This design was run with modified .lib files in place of the original ASAP7 PDK's. Gate delays, capacitances and power were changed (see the excerpt below), so these are not the results of the original ASAP7. The PDK's .lef, .gds and wire RC files are unchanged.

==> src/rtl/muldiv_seq.sv <==
// Iterative MIPS multiply/divide sequencer: shift-add multiplier and restoring divider over WIDTH cycles.
// Define MULDIV_DIV_EN to build the divider (DIV/DIVU); without it only MULT/MULTU are accepted.
module muldiv_seq #(
  parameter int WIDTH = 32
) (
  input  logic             clock,
  input  logic             reset,
  input  logic             start,
  input  logic [1:0]       op,
  input  logic [WIDTH-1:0] opa,
  input  logic [WIDTH-1:0] opb,
  input  logic             mf_req,
  output logic             busy,
  output logic             stall,
  output logic             done,
  output logic             dz,
  output logic [WIDTH-1:0] hi,
  output logic [WIDTH-1:0] lo
);

  localparam int CW = (WIDTH > 1) ? $clog2(WIDTH) : 1;

  typedef enum logic [1:0] {
    IDLE = 2'd0,
    RUN  = 2'd1,
    FIX  = 2'd2
  } state_t;

  state_t             state_q, state_d;
  logic [2*WIDTH-1:0] acc;
  logic [WIDTH-1:0]   opnd;
  logic [CW-1:0]      cnt;
  logic               is_signed, a_neg, b_neg, accept;
  logic [WIDTH-1:0]   mag_a, mag_b;
  logic [WIDTH:0]     mul_sum;
  logic [2*WIDTH-1:0] mul_next, acc_neg;
  logic [WIDTH-1:0]   res_hi, res_lo;

`ifdef MULDIV_DIV_EN
  logic               is_div, b_zero, dz_q;
  logic [WIDTH:0]     rem_sh;
  logic [WIDTH-1:0]   rem_sub, quot_neg, rem_neg;
  logic               rem_ge;
  logic [2*WIDTH-1:0] div_next;

  assign accept = start;
  assign dz     = dz_q;
`else
  assign accept = start & ~op[1];
  assign dz     = 1'b0;
`endif

  assign busy  = (state_q != IDLE);
  assign stall = busy & (start | mf_req);

  // op[0]=0 selects the signed variants, which run on magnitudes
  assign mag_a = (~op[0] & opa[WIDTH-1]) ? -opa : opa;
  assign mag_b = (~op[0] & opb[WIDTH-1]) ? -opb : opb;

  always_comb begin
    state_d = state_q;
    case (state_q)
      IDLE:    if (accept) state_d = RUN;
      RUN:     if (cnt == '0) state_d = FIX;
      FIX:     state_d = IDLE;
      default: state_d = IDLE;
    endcase
  end

  always_comb begin
    mul_sum  = acc[0] ? ({1'b0, acc[2*WIDTH-1:WIDTH]} + {1'b0, opnd})
                      : {1'b0, acc[2*WIDTH-1:WIDTH]};
    mul_next = {mul_sum, acc[WIDTH-1:1]};
    acc_neg  = -acc;
    if (is_signed & (a_neg ^ b_neg)) {res_hi, res_lo} = acc_neg;
    else                             {res_hi, res_lo} = acc;
`ifdef MULDIV_DIV_EN
    // the shifted remainder needs one extra bit when the divisor's MSB is set
    rem_sh   = acc[2*WIDTH-1:WIDTH-1];
    rem_ge   = (rem_sh >= {1'b0, opnd});
    rem_sub  = rem_sh[WIDTH-1:0] - opnd;
    div_next = rem_ge ? {rem_sub, acc[WIDTH-2:0], 1'b1}
                      : {rem_sh[WIDTH-1:0], acc[WIDTH-2:0], 1'b0};
    quot_neg = -acc[WIDTH-1:0];
    rem_neg  = -acc[2*WIDTH-1:WIDTH];
    if (is_div) begin
      // divide by zero leaves the dividend in rem, so the dividend-sign fixup restores opa
      res_hi = (is_signed & a_neg) ? rem_neg : acc[2*WIDTH-1:WIDTH];
      if (b_zero)                           res_lo = '1;
      else if (is_signed & (a_neg ^ b_neg)) res_lo = quot_neg;
      else                                  res_lo = acc[WIDTH-1:0];
    end
`endif
  end

  always_ff @(posedge clock or negedge reset) begin
    if (!reset) state_q <= IDLE;
    else        state_q <= state_d;
  end

  always_ff @(posedge clock or negedge reset) begin
    if (!reset) begin
      acc       <= '0;
      opnd      <= '0;
      cnt       <= '0;
      is_signed <= 1'b0;
      a_neg     <= 1'b0;
      b_neg     <= 1'b0;
      hi        <= '0;
      lo        <= '0;
      done      <= 1'b0;
`ifdef MULDIV_DIV_EN
      is_div    <= 1'b0;
      b_zero    <= 1'b0;
      dz_q      <= 1'b0;
`endif
    end else begin
      done <= (state_q == FIX);
      case (state_q)
        IDLE: begin
          if (accept) begin
            is_signed <= ~op[0];
            a_neg     <= opa[WIDTH-1];
            b_neg     <= opb[WIDTH-1];
            cnt       <= CW'(WIDTH - 1);
            acc       <= {{WIDTH{1'b0}}, mag_b};
            opnd      <= mag_a;
`ifdef MULDIV_DIV_EN
            is_div    <= op[1];
            b_zero    <= (opb == '0);
            if (op[1]) begin
              acc  <= {{WIDTH{1'b0}}, mag_a};
              opnd <= mag_b;
            end
`endif
          end
        end
        RUN: begin
`ifdef MULDIV_DIV_EN
          acc <= is_div ? div_next : mul_next;
`else
          acc <= mul_next;
`endif
          if (cnt != '0) cnt <= cnt - 1'b1;
        end
        FIX: begin
          hi <= res_hi;
          lo <= res_lo;
`ifdef MULDIV_DIV_EN
          dz_q <= is_div & b_zero;
`endif
        end
        default: ;
      endcase
    end
  end

endmodule

==> config.mk <==
export PLATFORM = asap7
export DESIGN_NAME = muldiv_seq
export DESIGN_NICKNAME = d
export VERILOG_FILES = /design/src/rtl/muldiv_seq.sv
export SDC_FILE = /design/constraint.sdc
export NUM_CORES = 1
export LEC_CHECK = 0
export ABC_CLOCK_PERIOD_IN_PS = 1066
export BUFFER_PORTS_ARGS = -buffer_cell BUFx2_ASAP7_75t_R
export CAP_MARGIN = 0
export CORE_MARGIN = 1
export CORE_UTILIZATION = 30
export CORNER = TC
export CTS_BUF_LIST = BUFx16f_ASAP7_75t_R
export CTS_CLUSTER_DIAMETER = 8
export CTS_CLUSTER_SIZE = 14
export DETAILED_ROUTE_END_ITERATION = 10
export GPL_TIMING_DRIVEN = 0
export SLEW_MARGIN = 40
export SYNTH_ARGS = -nofsm -noshare
export SYNTH_HDL_FRONTEND = slang
export SYNTH_SLANG_ARGS = --single-unit
export TC_NLDM_LIB_FILES = /design/modified/asap7sc7p5t_AO_RVT_TT_nldm_211120.lib /design/modified/asap7sc7p5t_INVBUF_RVT_TT_nldm_220122.lib /design/modified/asap7sc7p5t_OA_RVT_TT_nldm_211120.lib /design/modified/asap7sc7p5t_SIMPLE_RVT_TT_nldm_211120.lib /design/modified/asap7sc7p5t_SEQ_RVT_TT_nldm_220123.lib
==> constraint.sdc <==
# times in ps, capacitances in fF
create_clock -name clock -period 1066 [get_ports clock]
set_input_delay 319.8 -clock clock [delete_from_list [all_inputs] [get_ports clock]]
set_output_delay 319.8 -clock clock [all_outputs]
set_load 5 [all_outputs]
==> asap7_excerpts/config.mk <==
# Excerpt of asap7/config.mk
# The design's config.mk overrides what is set with ?=.
export DONT_USE_CELLS          = *x1p*_ASAP7* *xp*_ASAP7*
export DONT_USE_CELLS          += SDF* ICG*
export IO_PLACER_H             ?= M4
export IO_PLACER_V             ?= M5
export PLACE_DENSITY ?= 0.60
export MIN_ROUTING_LAYER       ?= M2
export MIN_CLK_ROUTING_LAYER   ?= M4
export MAX_ROUTING_LAYER       ?= M7
==> asap7_excerpts/tech.lef <==
# Excerpt of asap7/lef/asap7_tech_1x_201209.lef
LAYER M2
  TYPE ROUTING ;
  DIRECTION HORIZONTAL ;
  WIDTH 0.018 ;
  PITCH 0.045 0.036 ;
END M2
LAYER M3
  TYPE ROUTING ;
  DIRECTION VERTICAL ;
  PITCH 0.036 ;
  WIDTH 0.018 ;
END M3
LAYER M4
  TYPE ROUTING ;
  DIRECTION HORIZONTAL ;
  PITCH 0.048 ;
  WIDTH 0.024 ;
END M4
LAYER M5
  TYPE ROUTING ;
  DIRECTION VERTICAL ;
  PITCH 0.048 ;
  WIDTH 0.024 ;
END M5
LAYER M6
  TYPE ROUTING ;
  DIRECTION HORIZONTAL ;
  PITCH 0.064 ;
  WIDTH 0.032 ;
END M6
LAYER M7
  TYPE ROUTING ;
  DIRECTION VERTICAL ;
  PITCH 0.064 ;
  WIDTH 0.032 ;
  TYPE ROUTING ;
  DIRECTION VERTICAL ;
END M7
# Excerpt of asap7/lef/asap7sc7p5t_28_R_1x_220121a.lef
SITE asap7sc7p5t
  CLASS CORE ;
  SIZE 0.054 BY 0.270 ;
END asap7sc7p5t
==> asap7_excerpts/setRC.tcl <==
# Excerpt of asap7/setRC.tcl
# kohm/um and fF/um, for estimates until the routed wires are extracted.
set_layer_rc -layer M2 -resistance 4.62311E-02 -capacitance 1.84542E-01
set_layer_rc -layer M3 -resistance 3.63251E-02 -capacitance 1.53955E-01
set_layer_rc -layer M4 -resistance 2.03083E-02 -capacitance 1.89434E-01
set_layer_rc -layer M5 -resistance 1.93005E-02 -capacitance 1.71593E-01
set_layer_rc -layer M6 -resistance 1.18619E-02 -capacitance 1.76146E-01
set_layer_rc -layer M7 -resistance 1.25311E-02 -capacitance 1.47030E-01
set_wire_rc -signal -resistance 3.23151E-02 -capacitance 1.73323E-01
set_wire_rc -clock -resistance 5.13971E-02 -capacitance 1.44549E-01
==> asap7_excerpts/modified/cells.lib <==
/* modified .lib (not the original values) */
/* Excerpt of the modified library that the flow read. It holds, for a selection of cell families,
   the type with the most instances after synthesis (run 1). Some cells of the worst setup path
   after synthesis (run 1) are included. Some of that path's arcs have their delay table, with only
   the index points near the path's slews and loads. Where several tables fit an arc's edges, the
   slowest sets its delay; tables that set no delay on this path are left out. The other tables are
   samples, cut to their first index points. All files have the units and conditions of the first.
   Other cells, attributes and tables are omitted. */
/* /design/modified/asap7sc7p5t_AO_RVT_TT_nldm_211120.lib (modified) */
library (asap7sc7p5t_AO_RVT_TT_nldm_211120) {
  delay_model : table_lookup;
  capacitive_load_unit (1,ff);
  leakage_power_unit : "1pW";
  time_unit : "1ps";
  voltage_unit : "1V";
  nom_voltage : 0.7;
  lu_table_template (delay_template_7x7_x1) {
    variable_1 : input_net_transition;
    variable_2 : total_output_net_capacitance;
  }
  cell (AO21x1_ASAP7_75t_R) {
    area : 0.08748;
    leakage_power () {
      value : 48.5332;
    }
    pin (Y) {
      direction : output;
      function : "(A1 * A2) + (B)";
      timing () {
        related_pin : "A2";
        timing_sense : positive_unate;
        timing_type : combinational;
        cell_rise (delay_template_7x7_x1) {
          index_1 ("5, 10, 20");
          index_2 ("0.72, 1.44, 2.88");
          values ( \
            "20.5006, 24.5282, 31.8515", \
            "22.3616, 26.381, 33.7091", \
            "25.8922, 29.897, 37.2566" \
          );
        }
      }
    }
    pin (A1) {
      direction : input;
      capacitance : 0.43926;
    }
    pin (A2) {
      direction : input;
      capacitance : 0.450316;
    }
    pin (B) {
      direction : input;
      capacitance : 0.450882;
    }
  }
}
/* /design/modified/asap7sc7p5t_INVBUF_RVT_TT_nldm_220122.lib (modified) */
library (asap7sc7p5t_INVBUF_RVT_TT_nldm_211120) {
  lu_table_template (delay_template_7x7_x1) {
    variable_1 : input_net_transition;
    variable_2 : total_output_net_capacitance;
  }
  cell (BUFx2_ASAP7_75t_R) {
    area : 0.0729;
    leakage_power () {
      value : 80.4913;
    }
    pin (Y) {
      direction : output;
      function : "A";
      timing () {
        related_pin : "A";
        timing_sense : positive_unate;
        timing_type : combinational;
        cell_rise (delay_template_7x7_x1) {
          index_1 ("5, 10");
          index_2 ("1.44, 2.88");
          values ( \
            "13.3685, 15.9859", \
            "14.7718, 17.3342" \
          );
        }
      }
    }
    pin (A) {
      direction : input;
      capacitance : 0.454137;
    }
  }
  cell (INVx1_ASAP7_75t_R) {
    area : 0.04374;
    leakage_power () {
      value : 39.9039;
    }
    pin (Y) {
      direction : output;
      function : "!A";
      timing () {
        related_pin : "A";
        timing_sense : negative_unate;
        timing_type : combinational;
        cell_rise (delay_template_7x7_x1) {
          index_1 ("5, 10, 20");
          index_2 ("0.72, 1.44");
          values ( \
            "5.73293, 8.16824", \
            "7.22047, 9.6412", \
            "9.62236, 12.6729" \
          );
        }
      }
    }
    pin (A) {
      direction : input;
      capacitance : 0.638526;
    }
  }
}
/* /design/modified/asap7sc7p5t_OA_RVT_TT_nldm_211120.lib (modified) */
library (asap7sc7p5t_OA_RVT_TT_nldm_211120) {
  lu_table_template (delay_template_7x7_x1) {
    variable_1 : input_net_transition;
    variable_2 : total_output_net_capacitance;
  }
  power_lut_template (power_template_7x7_x1) {
    variable_1 : input_transition_time;
    variable_2 : total_output_net_capacitance;
  }
  cell (OA21x2_ASAP7_75t_R) {
    area : 0.10206;
    leakage_power () {
      value : 106.693;
    }
    pin (Y) {
      direction : output;
      function : "(A1 * B) + (A2 * B)";
      timing () {
        related_pin : "A1";
        timing_sense : positive_unate;
        timing_type : combinational;
        cell_fall (delay_template_7x7_x1) {
          index_1 ("10, 20");
          index_2 ("1.44, 2.88");
          values ( \
            "30.3913, 34.5983", \
            "33.4449, 37.6469" \
          );
        }
      }
      internal_power () {
        related_pin : "B";
        when : "(!A1 * A2)";
        rise_power (power_template_7x7_x1) {
          index_1 ("5, 10, 20");
          index_2 ("1.44, 2.88, 5.76");
          values ( \
            "0.145887, 0.152937, 0.16009", \
            "0.142777, 0.149614, 0.15695", \
            "0.139262, 0.142428, 0.150395" \
          );
        }
      }
    }
    pin (A1) {
      direction : input;
      capacitance : 0.515856;
    }
    pin (A2) {
      direction : input;
      capacitance : 0.543949;
    }
    pin (B) {
      direction : input;
      capacitance : 0.532568;
    }
  }
}
/* /design/modified/asap7sc7p5t_SIMPLE_RVT_TT_nldm_211120.lib (modified) */
library (asap7sc7p5t_SIMPLE_RVT_TT_nldm_211120) {
  lu_table_template (delay_template_7x7_x1) {
    variable_1 : input_net_transition;
    variable_2 : total_output_net_capacitance;
  }
  power_lut_template (power_template_7x7_x1) {
    variable_1 : input_transition_time;
    variable_2 : total_output_net_capacitance;
  }
  cell (AND2x2_ASAP7_75t_R) {
    area : 0.08748;
    leakage_power () {
      value : 107.846;
    }
    pin (Y) {
      direction : output;
      function : "(A * B)";
      timing () {
        related_pin : "A";
        timing_sense : positive_unate;
        timing_type : combinational;
        cell_rise (delay_template_7x7_x1) {
          index_1 ("5, 10, 20");
          index_2 ("1.44, 2.88");
          values ( \
            "26.4892, 31.3737", \
            "28.1403, 33.0102", \
            "31.2873, 36.1488" \
          );
        }
      }
    }
    pin (A) {
      direction : input;
      capacitance : 0.43016;
    }
    pin (B) {
      direction : input;
      capacitance : 0.468427;
    }
  }
  cell (MAJx2_ASAP7_75t_R) {
    area : 0.13122;
    leakage_power () {
      value : 104.22;
    }
    pin (Y) {
      direction : output;
      function : "(A * B) + (A * C) + (B * C)";
      timing () {
        related_pin : "A";
        timing_sense : positive_unate;
        timing_type : combinational;
        cell_rise (delay_template_7x7_x1) {
          index_1 ("5, 10");
          index_2 ("1.44, 2.88, 5.76");
          values ( \
            "18.3175, 21.5678, 27.0867", \
            "19.5644, 22.8083, 28.3269" \
          );
        }
      }
    }
    pin (A) {
      direction : input;
      capacitance : 0.484071;
    }
    pin (B) {
      direction : input;
      capacitance : 0.913445;
    }
    pin (C) {
      direction : input;
      capacitance : 0.776798;
    }
  }
  cell (NAND2x1_ASAP7_75t_R) {
    area : 0.08748;
    leakage_power () {
      value : 42.8807;
    }
    pin (Y) {
      direction : output;
      function : "(!A) + (!B)";
      timing () {
        related_pin : "A";
        timing_sense : negative_unate;
        timing_type : combinational;
        cell_rise (delay_template_7x7_x1) {
          index_1 ("5, 10, 20");
          index_2 ("0.72, 1.44, 2.88");
          values ( \
            "7.57528, 9.73915, 13.9596", \
            "8.82752, 11.0624, 15.2688", \
            "11.498, 13.6908, 17.9493" \
          );
        }
      }
    }
    pin (A) {
      direction : input;
      capacitance : 0.792146;
    }
    pin (B) {
      direction : input;
      capacitance : 0.792265;
    }
  }
  cell (NOR2x1_ASAP7_75t_R) {
    area : 0.08748;
    leakage_power () {
      value : 68.9328;
    }
    pin (Y) {
      direction : output;
      function : "(!A * !B)";
      timing () {
        related_pin : "A";
        timing_sense : negative_unate;
        timing_type : combinational;
        cell_rise (delay_template_7x7_x1) {
          index_1 ("5, 10");
          index_2 ("0.72, 1.44");
          values ( \
            "10.1608, 13.2324", \
            "11.8069, 14.9027" \
          );
        }
      }
    }
    pin (A) {
      direction : input;
      capacitance : 0.931265;
    }
    pin (B) {
      direction : input;
      capacitance : 0.945977;
    }
  }
  cell (OR3x1_ASAP7_75t_R) {
    area : 0.08748;
    leakage_power () {
      value : 80.0171;
    }
    pin (Y) {
      direction : output;
      function : "(A) + (B) + (C)";
    }
    pin (A) {
      direction : input;
      capacitance : 0.644745;
    }
    pin (B) {
      direction : input;
      capacitance : 0.602838;
    }
    pin (C) {
      direction : input;
      capacitance : 0.603149;
    }
  }
  cell (OR5x1_ASAP7_75t_R) {
    area : 0.11664;
    pin (Y) {
      direction : output;
      function : "(A) + (B) + (C) + (D) + (E)";
      timing () {
        related_pin : "E";
        timing_sense : positive_unate;
        timing_type : combinational;
        cell_fall (delay_template_7x7_x1) {
          index_1 ("5, 10, 20, 40, 80");
          index_2 ("1.44, 2.88, 5.76");
          values ( \
            "45.4871, 52.0791, 62.8766", \
            "46.4564, 53.0866, 63.8803", \
            "48.1762, 54.8009, 65.5929", \
            "51.1285, 57.7439, 68.5345", \
            "55.6159, 62.3236, 73.2135" \
          );
        }
      }
    }
    pin (A) {
      direction : input;
      capacitance : 0.56316;
    }
    pin (B) {
      direction : input;
      capacitance : 0.511937;
    }
    pin (C) {
      direction : input;
      capacitance : 0.510127;
    }
    pin (D) {
      direction : input;
      capacitance : 0.510813;
    }
    pin (E) {
      direction : input;
      capacitance : 0.551479;
    }
  }
  cell (TIEHIx1_ASAP7_75t_R) {
    area : 0.04374;
    leakage_power () {
      value : 0.385807;
    }
    pin (H) {
      direction : output;
      function : "1";
    }
  }
  cell (XOR2x2_ASAP7_75t_R) {
    area : 0.16038;
    leakage_power () {
      value : 105.29;
    }
    pin (Y) {
      direction : output;
      function : "(A * !B) + (!A * B)";
      timing () {
        related_pin : "B";
        timing_sense : negative_unate;
        timing_type : combinational;
        when : "A";
        cell_rise (delay_template_7x7_x1) {
          index_1 ("10, 20, 40");
          index_2 ("1.44, 2.88, 5.76");
          values ( \
            "36.6741, 40.7301, 47.6743", \
            "40.3812, 44.4366, 51.4014", \
            "46.6688, 50.7946, 57.755" \
          );
        }
      }
      internal_power () {
        related_pin : "B";
        when : "!A";
        rise_power (power_template_7x7_x1) {
          index_1 ("5, 10");
          index_2 ("1.44, 2.88, 5.76");
          values ( \
            "0.194098, 0.200168, 0.207928", \
            "0.191351, 0.197756, 0.205624" \
          );
        }
      }
    }
    pin (A) {
      direction : input;
      capacitance : 0.699836;
    }
    pin (B) {
      direction : input;
      capacitance : 0.738744;
    }
  }
}
/* /design/modified/asap7sc7p5t_SEQ_RVT_TT_nldm_220123.lib (modified) */
library (asap7sc7p5t_SEQ_RVT_TT_nldm_220123) {
  lu_table_template (delay_template_7x7) {
    variable_1 : input_net_transition;
    variable_2 : total_output_net_capacitance;
  }
  power_lut_template (passive_power_template_7x1) {
    variable_1 : input_transition_time;
  }
  cell (DFFASRHQNx1_ASAP7_75t_R) {
    area : 0.37908;
    leakage_power () {
      value : 210.645;
    }
    pin (QN) {
      direction : output;
      function : "IQN";
      timing () {
        related_pin : "CLK";
        timing_sense : non_unate;
        timing_type : rising_edge;
        cell_rise (delay_template_7x7) {
          index_1 ("5, 10, 20");
          index_2 ("0.72, 1.44, 2.88");
          values ( \
            "62.5689, 68.8966, 79.302", \
            "64.6731, 70.9986, 81.4111", \
            "68.7666, 75.1133, 85.5146" \
          );
        }
      }
    }
    pin (CLK) {
      direction : input;
      capacitance : 0.50456;
      internal_power () {
        when : "(!D * !RESETN * !SETN * !QN)";
        rise_power (passive_power_template_7x1) {
          index_1 ("5, 10, 20");
          values ( \
            "0.272354, 0.26939, 0.264413" \
          );
        }
      }
    }
    pin (D) {
      direction : input;
      capacitance : 0.61223;
    }
    pin (RESETN) {
      direction : input;
      capacitance : 0.806371;
    }
    pin (SETN) {
      direction : input;
      capacitance : 1.1766;
    }
    ff (IQN,IQNN) {
      clear : "!SETN";
      clocked_on : "CLK";
      next_state : "!D";
      preset : "!RESETN";
    }
  }
}
The following results are with the modified .lib, not the original.
# The excerpt's cells in the synthesized netlist (run 1)
[synth_cells_by_type]
columns = ["lib_cell", "n", "area_um2"]
rows = [
  ["DFFASRHQNx1", 171, 64.823],
  ["AO21x1", 158, 13.822],
  ["OA21x2", 140, 14.288],
  ["INVx1", 118, 5.161],
  ["BUFx2", 105, 7.654],
  ["AND2x2", 99, 8.661],
  ["XOR2x2", 89, 14.274],
  ["NAND2x1", 73, 6.386],
  ["OR3x1", 69, 6.036],
  ["NOR2x1", 30, 2.624],
  ["MAJx2", 26, 3.412],
  ["OR5x1", 6, 0.700],
  ["TIEHIx1", 1, 0.044],
  ["other types (32)", 397, 49.893],
  ["total", 1482, 197.778],
]

# Slew, load and delay along the worst setup path after synthesis (run 1)
# Ideal clock, no wire load.
[synth_path_start]
path_type = "input to register"
port_arrival_ps = 319.8
[synth_arcs]
columns = ["lib_cell", "pins", "edges", "input_transition_ps", "load_cap_fF", "arc_delay_ps"]
rows = [
  ["OR5x1", "E->Y", "fall->fall", 0.0, 2.18, 47.9],
  ["OR5x1", "E->Y", "fall->fall", 24.3, 4.02, 59.7],
  ["OR5x1", "C->Y", "fall->fall", 35.4, 2.56, 54.0],
  ["OR4x1", "D->Y", "fall->fall", 26.7, 1.40, 40.5],
  ["OR3x1", "C->Y", "fall->fall", 17.2, 1.91, 32.9],
  ["OA21x2", "A1->Y", "fall->fall", 18.1, 1.63, 33.4],
  ["AO21x1", "B->Y", "fall->fall", 14.5, 0.73, 28.4],
  ["XOR2x2", "B->Y", "fall->rise", 12.2, 0.45, 34.7],
  ["AO21x1", "A2->Y", "rise->rise", 9.1, 0.61, 21.4],
]
[synth_capture]
t_arrival_ps = 672.7
required_ps = 1039.9
setup_slack_ps = 367.2

The following results are with the modified .lib, not the original.
==> results.ini, run 1 <==
[power_and_ir_drop]
power.share.sequential=0.223
internal-power_uw=1050
sw_frac_of_total=0.419
p_per_area_nw_per_um2=7840
p_switching_uw=757
clkPwrFrac=0.101
p_leak_uw=0.101
ir_worst_vdd_mv=1.98
combPwrFrac=0.676

[layout]
nets=1880
design_area_um2=230
layout_common_cells=240 x BUFx2, 171 x DFFASRHQNx1, 171 x TIEHIx1
fin_util=0.354
drive_gt1_frac=0.444
area_growth_pct=16.5
antenna_cells=0
layout_commonest_cell=BUFx2

[clocking]
clk_latency_ps=48
cts_max_path_buffers=2
cts_setup_buffers=0
cts_sinks=171
cts-root-buf=BUFx16f
postCtsHoldBufs=0
htreeDepth=4
cts_tree=done
clkSlewWorstSetupHoldPaths_ps=11
numCtsBuffers=17
cts_resized=0

[sta]
hold_viol_final=0
min_period_over_period=0.658
worstMarginPinSlew_ps=204
skew_ps=6.44
setup_tns_ps=0
period_needed_ps=702
rsz0062_at_grt=no
finalWorstSetupSlack_ps=364
relSlewSlack=0.363
setup_viol=0
drv_slew=0
fmax_mhz=1430

[yosys]
synth_top_area_cell=DFFASRHQNx1
synth-xor-area-share=0.138
avgSynthCellArea_um2=0.133
ys_warn_count=1
synthArstFlopShare=1.00
synth.area.top_cells=DFFASRHQNx1 33%, OA21x2 7.2%, XOR2x2 7.2%
syn_area_um2=198
synth_flop_cell=DFFASRHQNx1
ys_seq_elements=171
synth_cell_types=45
ys_seq_area_frac=0.328
synth_compound_area_frac=0.238
synthSimpleGateAreaFrac=0.197
synth_comb_area_leader=compound AO/OA/AOI/OAI gates
synthAdderAreaFrac=0.0183
netlist_instances=1482
synth_top_area_share=0.328

[critical_path]
rr_startpoint=acc[2]$_DFFE_PN0P_
r2r_end=hi[30]$_DFFE_PN0P_
cp_common_cell=BUFx2
ff2ff_path_depth=9
crit_path_max_fanout=2
ff2ff_setup_slack_ps=500
path_class=input port to output pin
cp_slowest_stage_delay_ps=27
critPathLaunchType=input port
worst_ep_arrival_time_ps=382
crit_path_end_kind=output pin
path_cells=BUFx2 > OA21x2 > BUFx2
required_ps=746
cpMaxStageDelayCell=OA21x2

[grt]
grt_max_degree=72
m4_usage=0.0220
grt-ovfl-total=0
grt_pass1_vias=13400
grt_pass1_wl_um=7570
grt.m2_usage=0.197
grtUsageTotal=0.0791
grt-busiest-layer=M2
use_m3=0.152

[status]
status=complete, no violations

[floorplanning]
initial_core_util=0.304
rows=94
die_area_um2=766
die_h_um=27.7
io_pins=138
core_area_um2=651
die_width_um=27.7

[placement]
portBuffers=136
gp_congestion=0.605
placed_cell_area_um2=223
dp_slack_ps=329
place.detailed.hpwl_um=4100

[routing]
totalWireLength_um=5020
first_iter_violations=310
viasPerCell=7.14
wl_per_cell_um=2.44
antenna_left=0
vias=14700
drc_errors=0
drtPass1Iterations=4

[run]
cap_violations=0

[min_path]
hold_path_depth=1
hp-start=cnt[4]$_DFFE_PN0P_
hold_class=register to register
min_to=cnt[4]$_DFFE_PN0P_

-- flip-flops by register name, summed over array words and instances (netlist names) --
| register | flops |
|---|---|
| opnd | 32 |
| state_q | 2 |
| is_signed | 1 |
| lo | 32 |
| a_neg | 1 |
| cnt | 5 |
| b_neg | 1 |
| done | 1 |
| hi | 32 |
| acc | 64 |
-- synthesized netlist by cell type, drive strengths merged (5+ instances only) --
cell type,count
AND2,99
AND3,50
AND4,28
AND5,10
AO21,159
AO32,25
AOI21,11
BUF,130
DFFASRHQN,171
INV,118
MAJ,26
NAND2,73
NOR2,30
OA21,140
OA211,12
OA22,7
OA31,5
OAI21,60
OAI22,15
OR2,36
OR3,69
OR4,11
OR5,6
XNOR2,81
XOR2,89
-- metal layers --
metal | vias up | wire (µm)
M1 | 5511 | -
M2 | 8326 | 2150
M3 | 760 | 2320
M4 | 98 | 451
M5 | 0 | 102
M6 | 0 | 0
M7 | - | 0
-- worst max-delay path, delay by kind of cell --
kind | cells | cell delay, ps
AO/OA/AOI/OAI | 1 | 27
buffers and inverters | 2 | 34
-- how the worst max path moves through the flow --
stage            from                   end  slack (ps)  cells after the start
6_report        start                 stall         364                      3
5_1_grt         start                 stall         363                      3
4_1_cts         start                 stall         364                      3
3_5_place_dp   opa[0]  opnd[28]$_DFFE_PN0P_         329                     10
3_3_place_gp   opa[0]  opnd[28]$_DFFE_PN0P_         333                     10
2_1_floorplan  opa[4]  opnd[26]$_DFFE_PN0P_         367                      9
-- power by group through the flow --
stage / registers, µW / clock network [µW] / logic (µW)
6_report: 403 / 182 / 1220
5_1_grt: 409 / 190 / 1280
4_1_cts: 403 / 184 / 1220
3_5_place_dp: 406 / 0 / 1220
3_3_place_gp: 405 / 0 / 1210
2_1_floorplan: 388 / 0 / 1060
-- stage by stage --
stage	hold slack, ps	total power [µW]	instances
finish	74.2	1810	2058
detailed placement	74.5	1620	2026
global route	78.0	1880	2058
CTS	74.1	1810	2058
global placement	74.0	1620	2024
floorplan	71.4	1450	1652
-- cell type report --
type	instances	area (µm²)
Clock inverter	15	2.27
Buffer	130	10.9
Clock buffer	17	5.45
Fill cell	3199	421
Inverter	118	5.16
Multi-Input combinational cell	1061	117
Sequential cell	171	64.8
Tie cell	172	7.52
Tap cell	236	6.88
Timing Repair Buffer	138	10.7
-- kinds of logic (layout without fill, tap and decap cells) --
| group | count (synthesis) | after routing |
|---|---|---|
| xor gates and xnor gates | 170 | 170 |
| adders and majority gates | 27 | 27 |
| AOI/OAI and AO/OA | 445 | 445 |
| buffers and inverters | 248 | 418 |
| DFF | 171 | 171 |
| and+or+nand+nor | 419 | 419 |
| other | 2 | 172 |
No activity file was read; power rests on OpenSTA's default activity.
==> run 2: changes to the inputs <==
--- a/config.mk
+++ b/config.mk
@@ -5,7 +5,8 @@
 export SDC_FILE = /design/constraint.sdc
 export NUM_CORES = 1
 export LEC_CHECK = 0
-export ABC_CLOCK_PERIOD_IN_PS = 1066
+export ABC_AREA = 1
+export ABC_CLOCK_PERIOD_IN_PS = 705
 export BUFFER_PORTS_ARGS = -buffer_cell BUFx2_ASAP7_75t_R
 export CAP_MARGIN = 0
 export CORE_MARGIN = 1
==> constraint.sdc (replaced) <==
# times in ps, capacitances in fF
create_clock -name clock -period 705 [get_ports clock]
set_input_delay 211.5 -clock clock [delete_from_list [all_inputs] [get_ports clock]]
set_output_delay 211.5 -clock clock [all_outputs]
set_load 5 [all_outputs]
The following results are with the modified .lib, not the original.
==> run 2 against run 1 <==
Cell count increased by 35%; via count increased by 16%; clock-buffer cell count increased by 1; critical path type unchanged; critical endpoint unchanged; largest cell class unchanged.
==> results.ini, run 2 <==
[grt]
grtUsageTotal=0.0745
grt_max_degree=63
grt_pass1_vias=15100
grt_pass1_wl_um=8530
grt-ovfl-total=0

[min_path]
hold_class=register to register
hp-start=lo[31]$_DFFE_PN0P_

[routing]
routed-wl-m4_um=411
first_iter_violations=184
drc_errors=0
m2_length_um=2690
viasPerCell=6.10
totalWireLength_um=5710
wl_m3_um=2500
drtPass1Iterations=4
antenna_left=0
wl_per_cell_um=2.05
vias=17000

[clocking]
cts_sinks=171
cts_resized=0
cts_setup_buffers=0
postCtsHoldBufs=0
cts_tree=done
cts-root-buf=BUFx16f
htreeDepth=4
cts_max_path_buffers=2
clkSlewWorstSetupHoldPaths_ps=10
numCtsBuffers=17
clk_latency_ps=48

[critical_path]
required_ps=494
cp_slowest_stage_delay_ps=20
ff2ff_path_depth=8
path_buf_inv=3
path_class=input port to output pin
crit_path_max_fanout=2
cp-startpoint=start
crit_path_end_kind=output pin
worst_ep_arrival_time_ps=267
critPathLaunchType=input port
ff2ff_setup_slack_ps=354
path_cells=BUFx2 > OAI21x1 > INVx1 > BUFx2
crit_family=buffers and inverters
worstSetupEndpoint=stall
cp.depth=4
cp_common_cell=BUFx2
cpMaxStageDelayCell=BUFx2
r2r_end=hi[9]$_DFFE_PN0P_
rr_startpoint=b_neg$_DFFE_PN0P_

[sta]
worstMarginPinSlew_ps=153
rsz0062_at_grt=no
setup_viol=0
fmax_mhz=2090
hold_viol_final=0
min_period_over_period=0.679
setup_tns_ps=0
drv_slew=0
period_needed_ps=478
relSlewSlack=0.523
skew_ps=6.44
finalWorstSetupSlack_ps=227

[yosys]
ys_seq_elements=171
synth_top_area_share=0.266
yosysMostFrequentCell=NAND2x1
syn_area_um2=244
ys_warn_count=1
synthArstFlopShare=1.00
synth_cell_types=36
avgSynthCellArea_um2=0.111
ys_seq_area_frac=0.266
synth.area.top_cells=DFFASRHQNx1 27%, NAND2x1 25%, NAND3x1 8.9%
netlist_instances=2187
synth_common_cells=683 x NAND2x1, 434 x INVx1, 184 x NOR2x1
synth_flop_cell=DFFASRHQNx1
synth_top_area_cell=DFFASRHQNx1

[floorplanning]
die_area_um2=930
io_pins=138
initial_core_util=0.302
core_area_um2=807
rows=105
die_width_um=30.5
die_h_um=30.5

[layout]
nFillCells=4308
drive_gt1_frac=0.160
seqCellArea_um2=64.8
layout_common_cells=683 x NAND2x1, 435 x INVx1, 203 x BUFx2
multi_input_area_um2=153
nets=2585
top_register=acc
largest_register_ff_count=64
fin_util=0.343
design_area_um2=276
layout_commonest_cell=NAND2x1
area_growth_pct=13.5
antenna_cells=0

[power_and_ir_drop]
ir_worst_vdd_mv=3.80
p_per_area_nw_per_um2=10300
p_leak_uw=0.105

[placement]
portBuffers=136
place.detailed.hpwl_um=4930
gp_congestion=0.586
placed_cell_area_um2=269
dp_slack_ps=227

[run]
cap_violations=0

[status]
status=complete, no violations

## run 2: cell count changes after synthesis, sizes merged, moves of 45 or more
cell	previous run	this run
NAND2	73	685
XNOR2	81	14
AND2	99	11
BUF	130	85
INV	118	436
OA21	140	9
NAND3	3	136
NOR2	30	184
## run 2: area by class of cell
cell class / instances / share of cell area
multi-input cells: 1493 / 0.553
tie cells: 172 / 0.0272
well taps: 263 / 0.0277
clock inverters: 12 / 0.00485
clock buffers: 18 / 0.0209
repair buffers: 138 / 0.0386
inverters: 436 / 0.0691
flip-flops and latches: 171 / 0.235
plain buffers: 85 / 0.0238
## run 2: kinds of logic (layout without fill, tap and decap cells)
logic type | after synthesis | in the layout | synth area share
AO/OA/AOI/OAI | 249 | 249 | 0.100
XOR/XNOR | 106 | 106 | 0.0704
adder cells (fa/ha/maj) | 18 | 18 | 0.0100
buffers and inverters | 521 | 689 | 0.105
flip-flops | 171 | 171 | 0.266
other | 2 | 172 | 0.000359
AND/OR/NAND/NOR | 1120 | 1120 | 0.447
## run 2: how the worst min path moves through the flow
stage	endpoint	depth (start not counted)	slack, ps
after floorplan	lo[31]$_DFFE_PN0P_	1	67
after global placement	lo[17]$_DFFE_PN0P_	1	71
after detailed placement	lo[31]$_DFFE_PN0P_	1	71
after CTS	lo[31]$_DFFE_PN0P_	1	70
after global routing	hi[13]$_DFFE_PN0P_	3	73
final	lo[31]$_DFFE_PN0P_	1	70
## run 2: routing by layer
metal  up-vias  global-route usage  share of wire
M2        9239               0.195           0.47
M3         634               0.136           0.44
M1        7040                   -              -
M7           -                   0              0
M6           0                   0              0
M5           0              0.0139          0.019
M4          92              0.0195          0.072
## run 2: worst register-to-register path: stages (launching register included)
cell         delay, ps
DFFASRHQNx1         81
AO21x1              39
AOI21x1             51
BUFx3               42
BUFx4f              27
OAI21x1             32
XOR2x2              42
NAND2x1              7
NAND2x1              7
## run 2: power by group
part           switching [µW]  leakage (µW)  internal, µW
Clock                     135       0.00649           139
Combinational            1190        0.0766           756
Sequential                124        0.0219           503
## run 2: through the flow
step	total power, µW	cells	hold slack [ps]
after floorplan	2290	2357	67.4
after global placement	2580	2756	70.6
after detailed placement	2580	2758	70.6
after CTS	2860	2788	70.2
after global routing	2990	2788	72.7
final	2850	2788	69.6
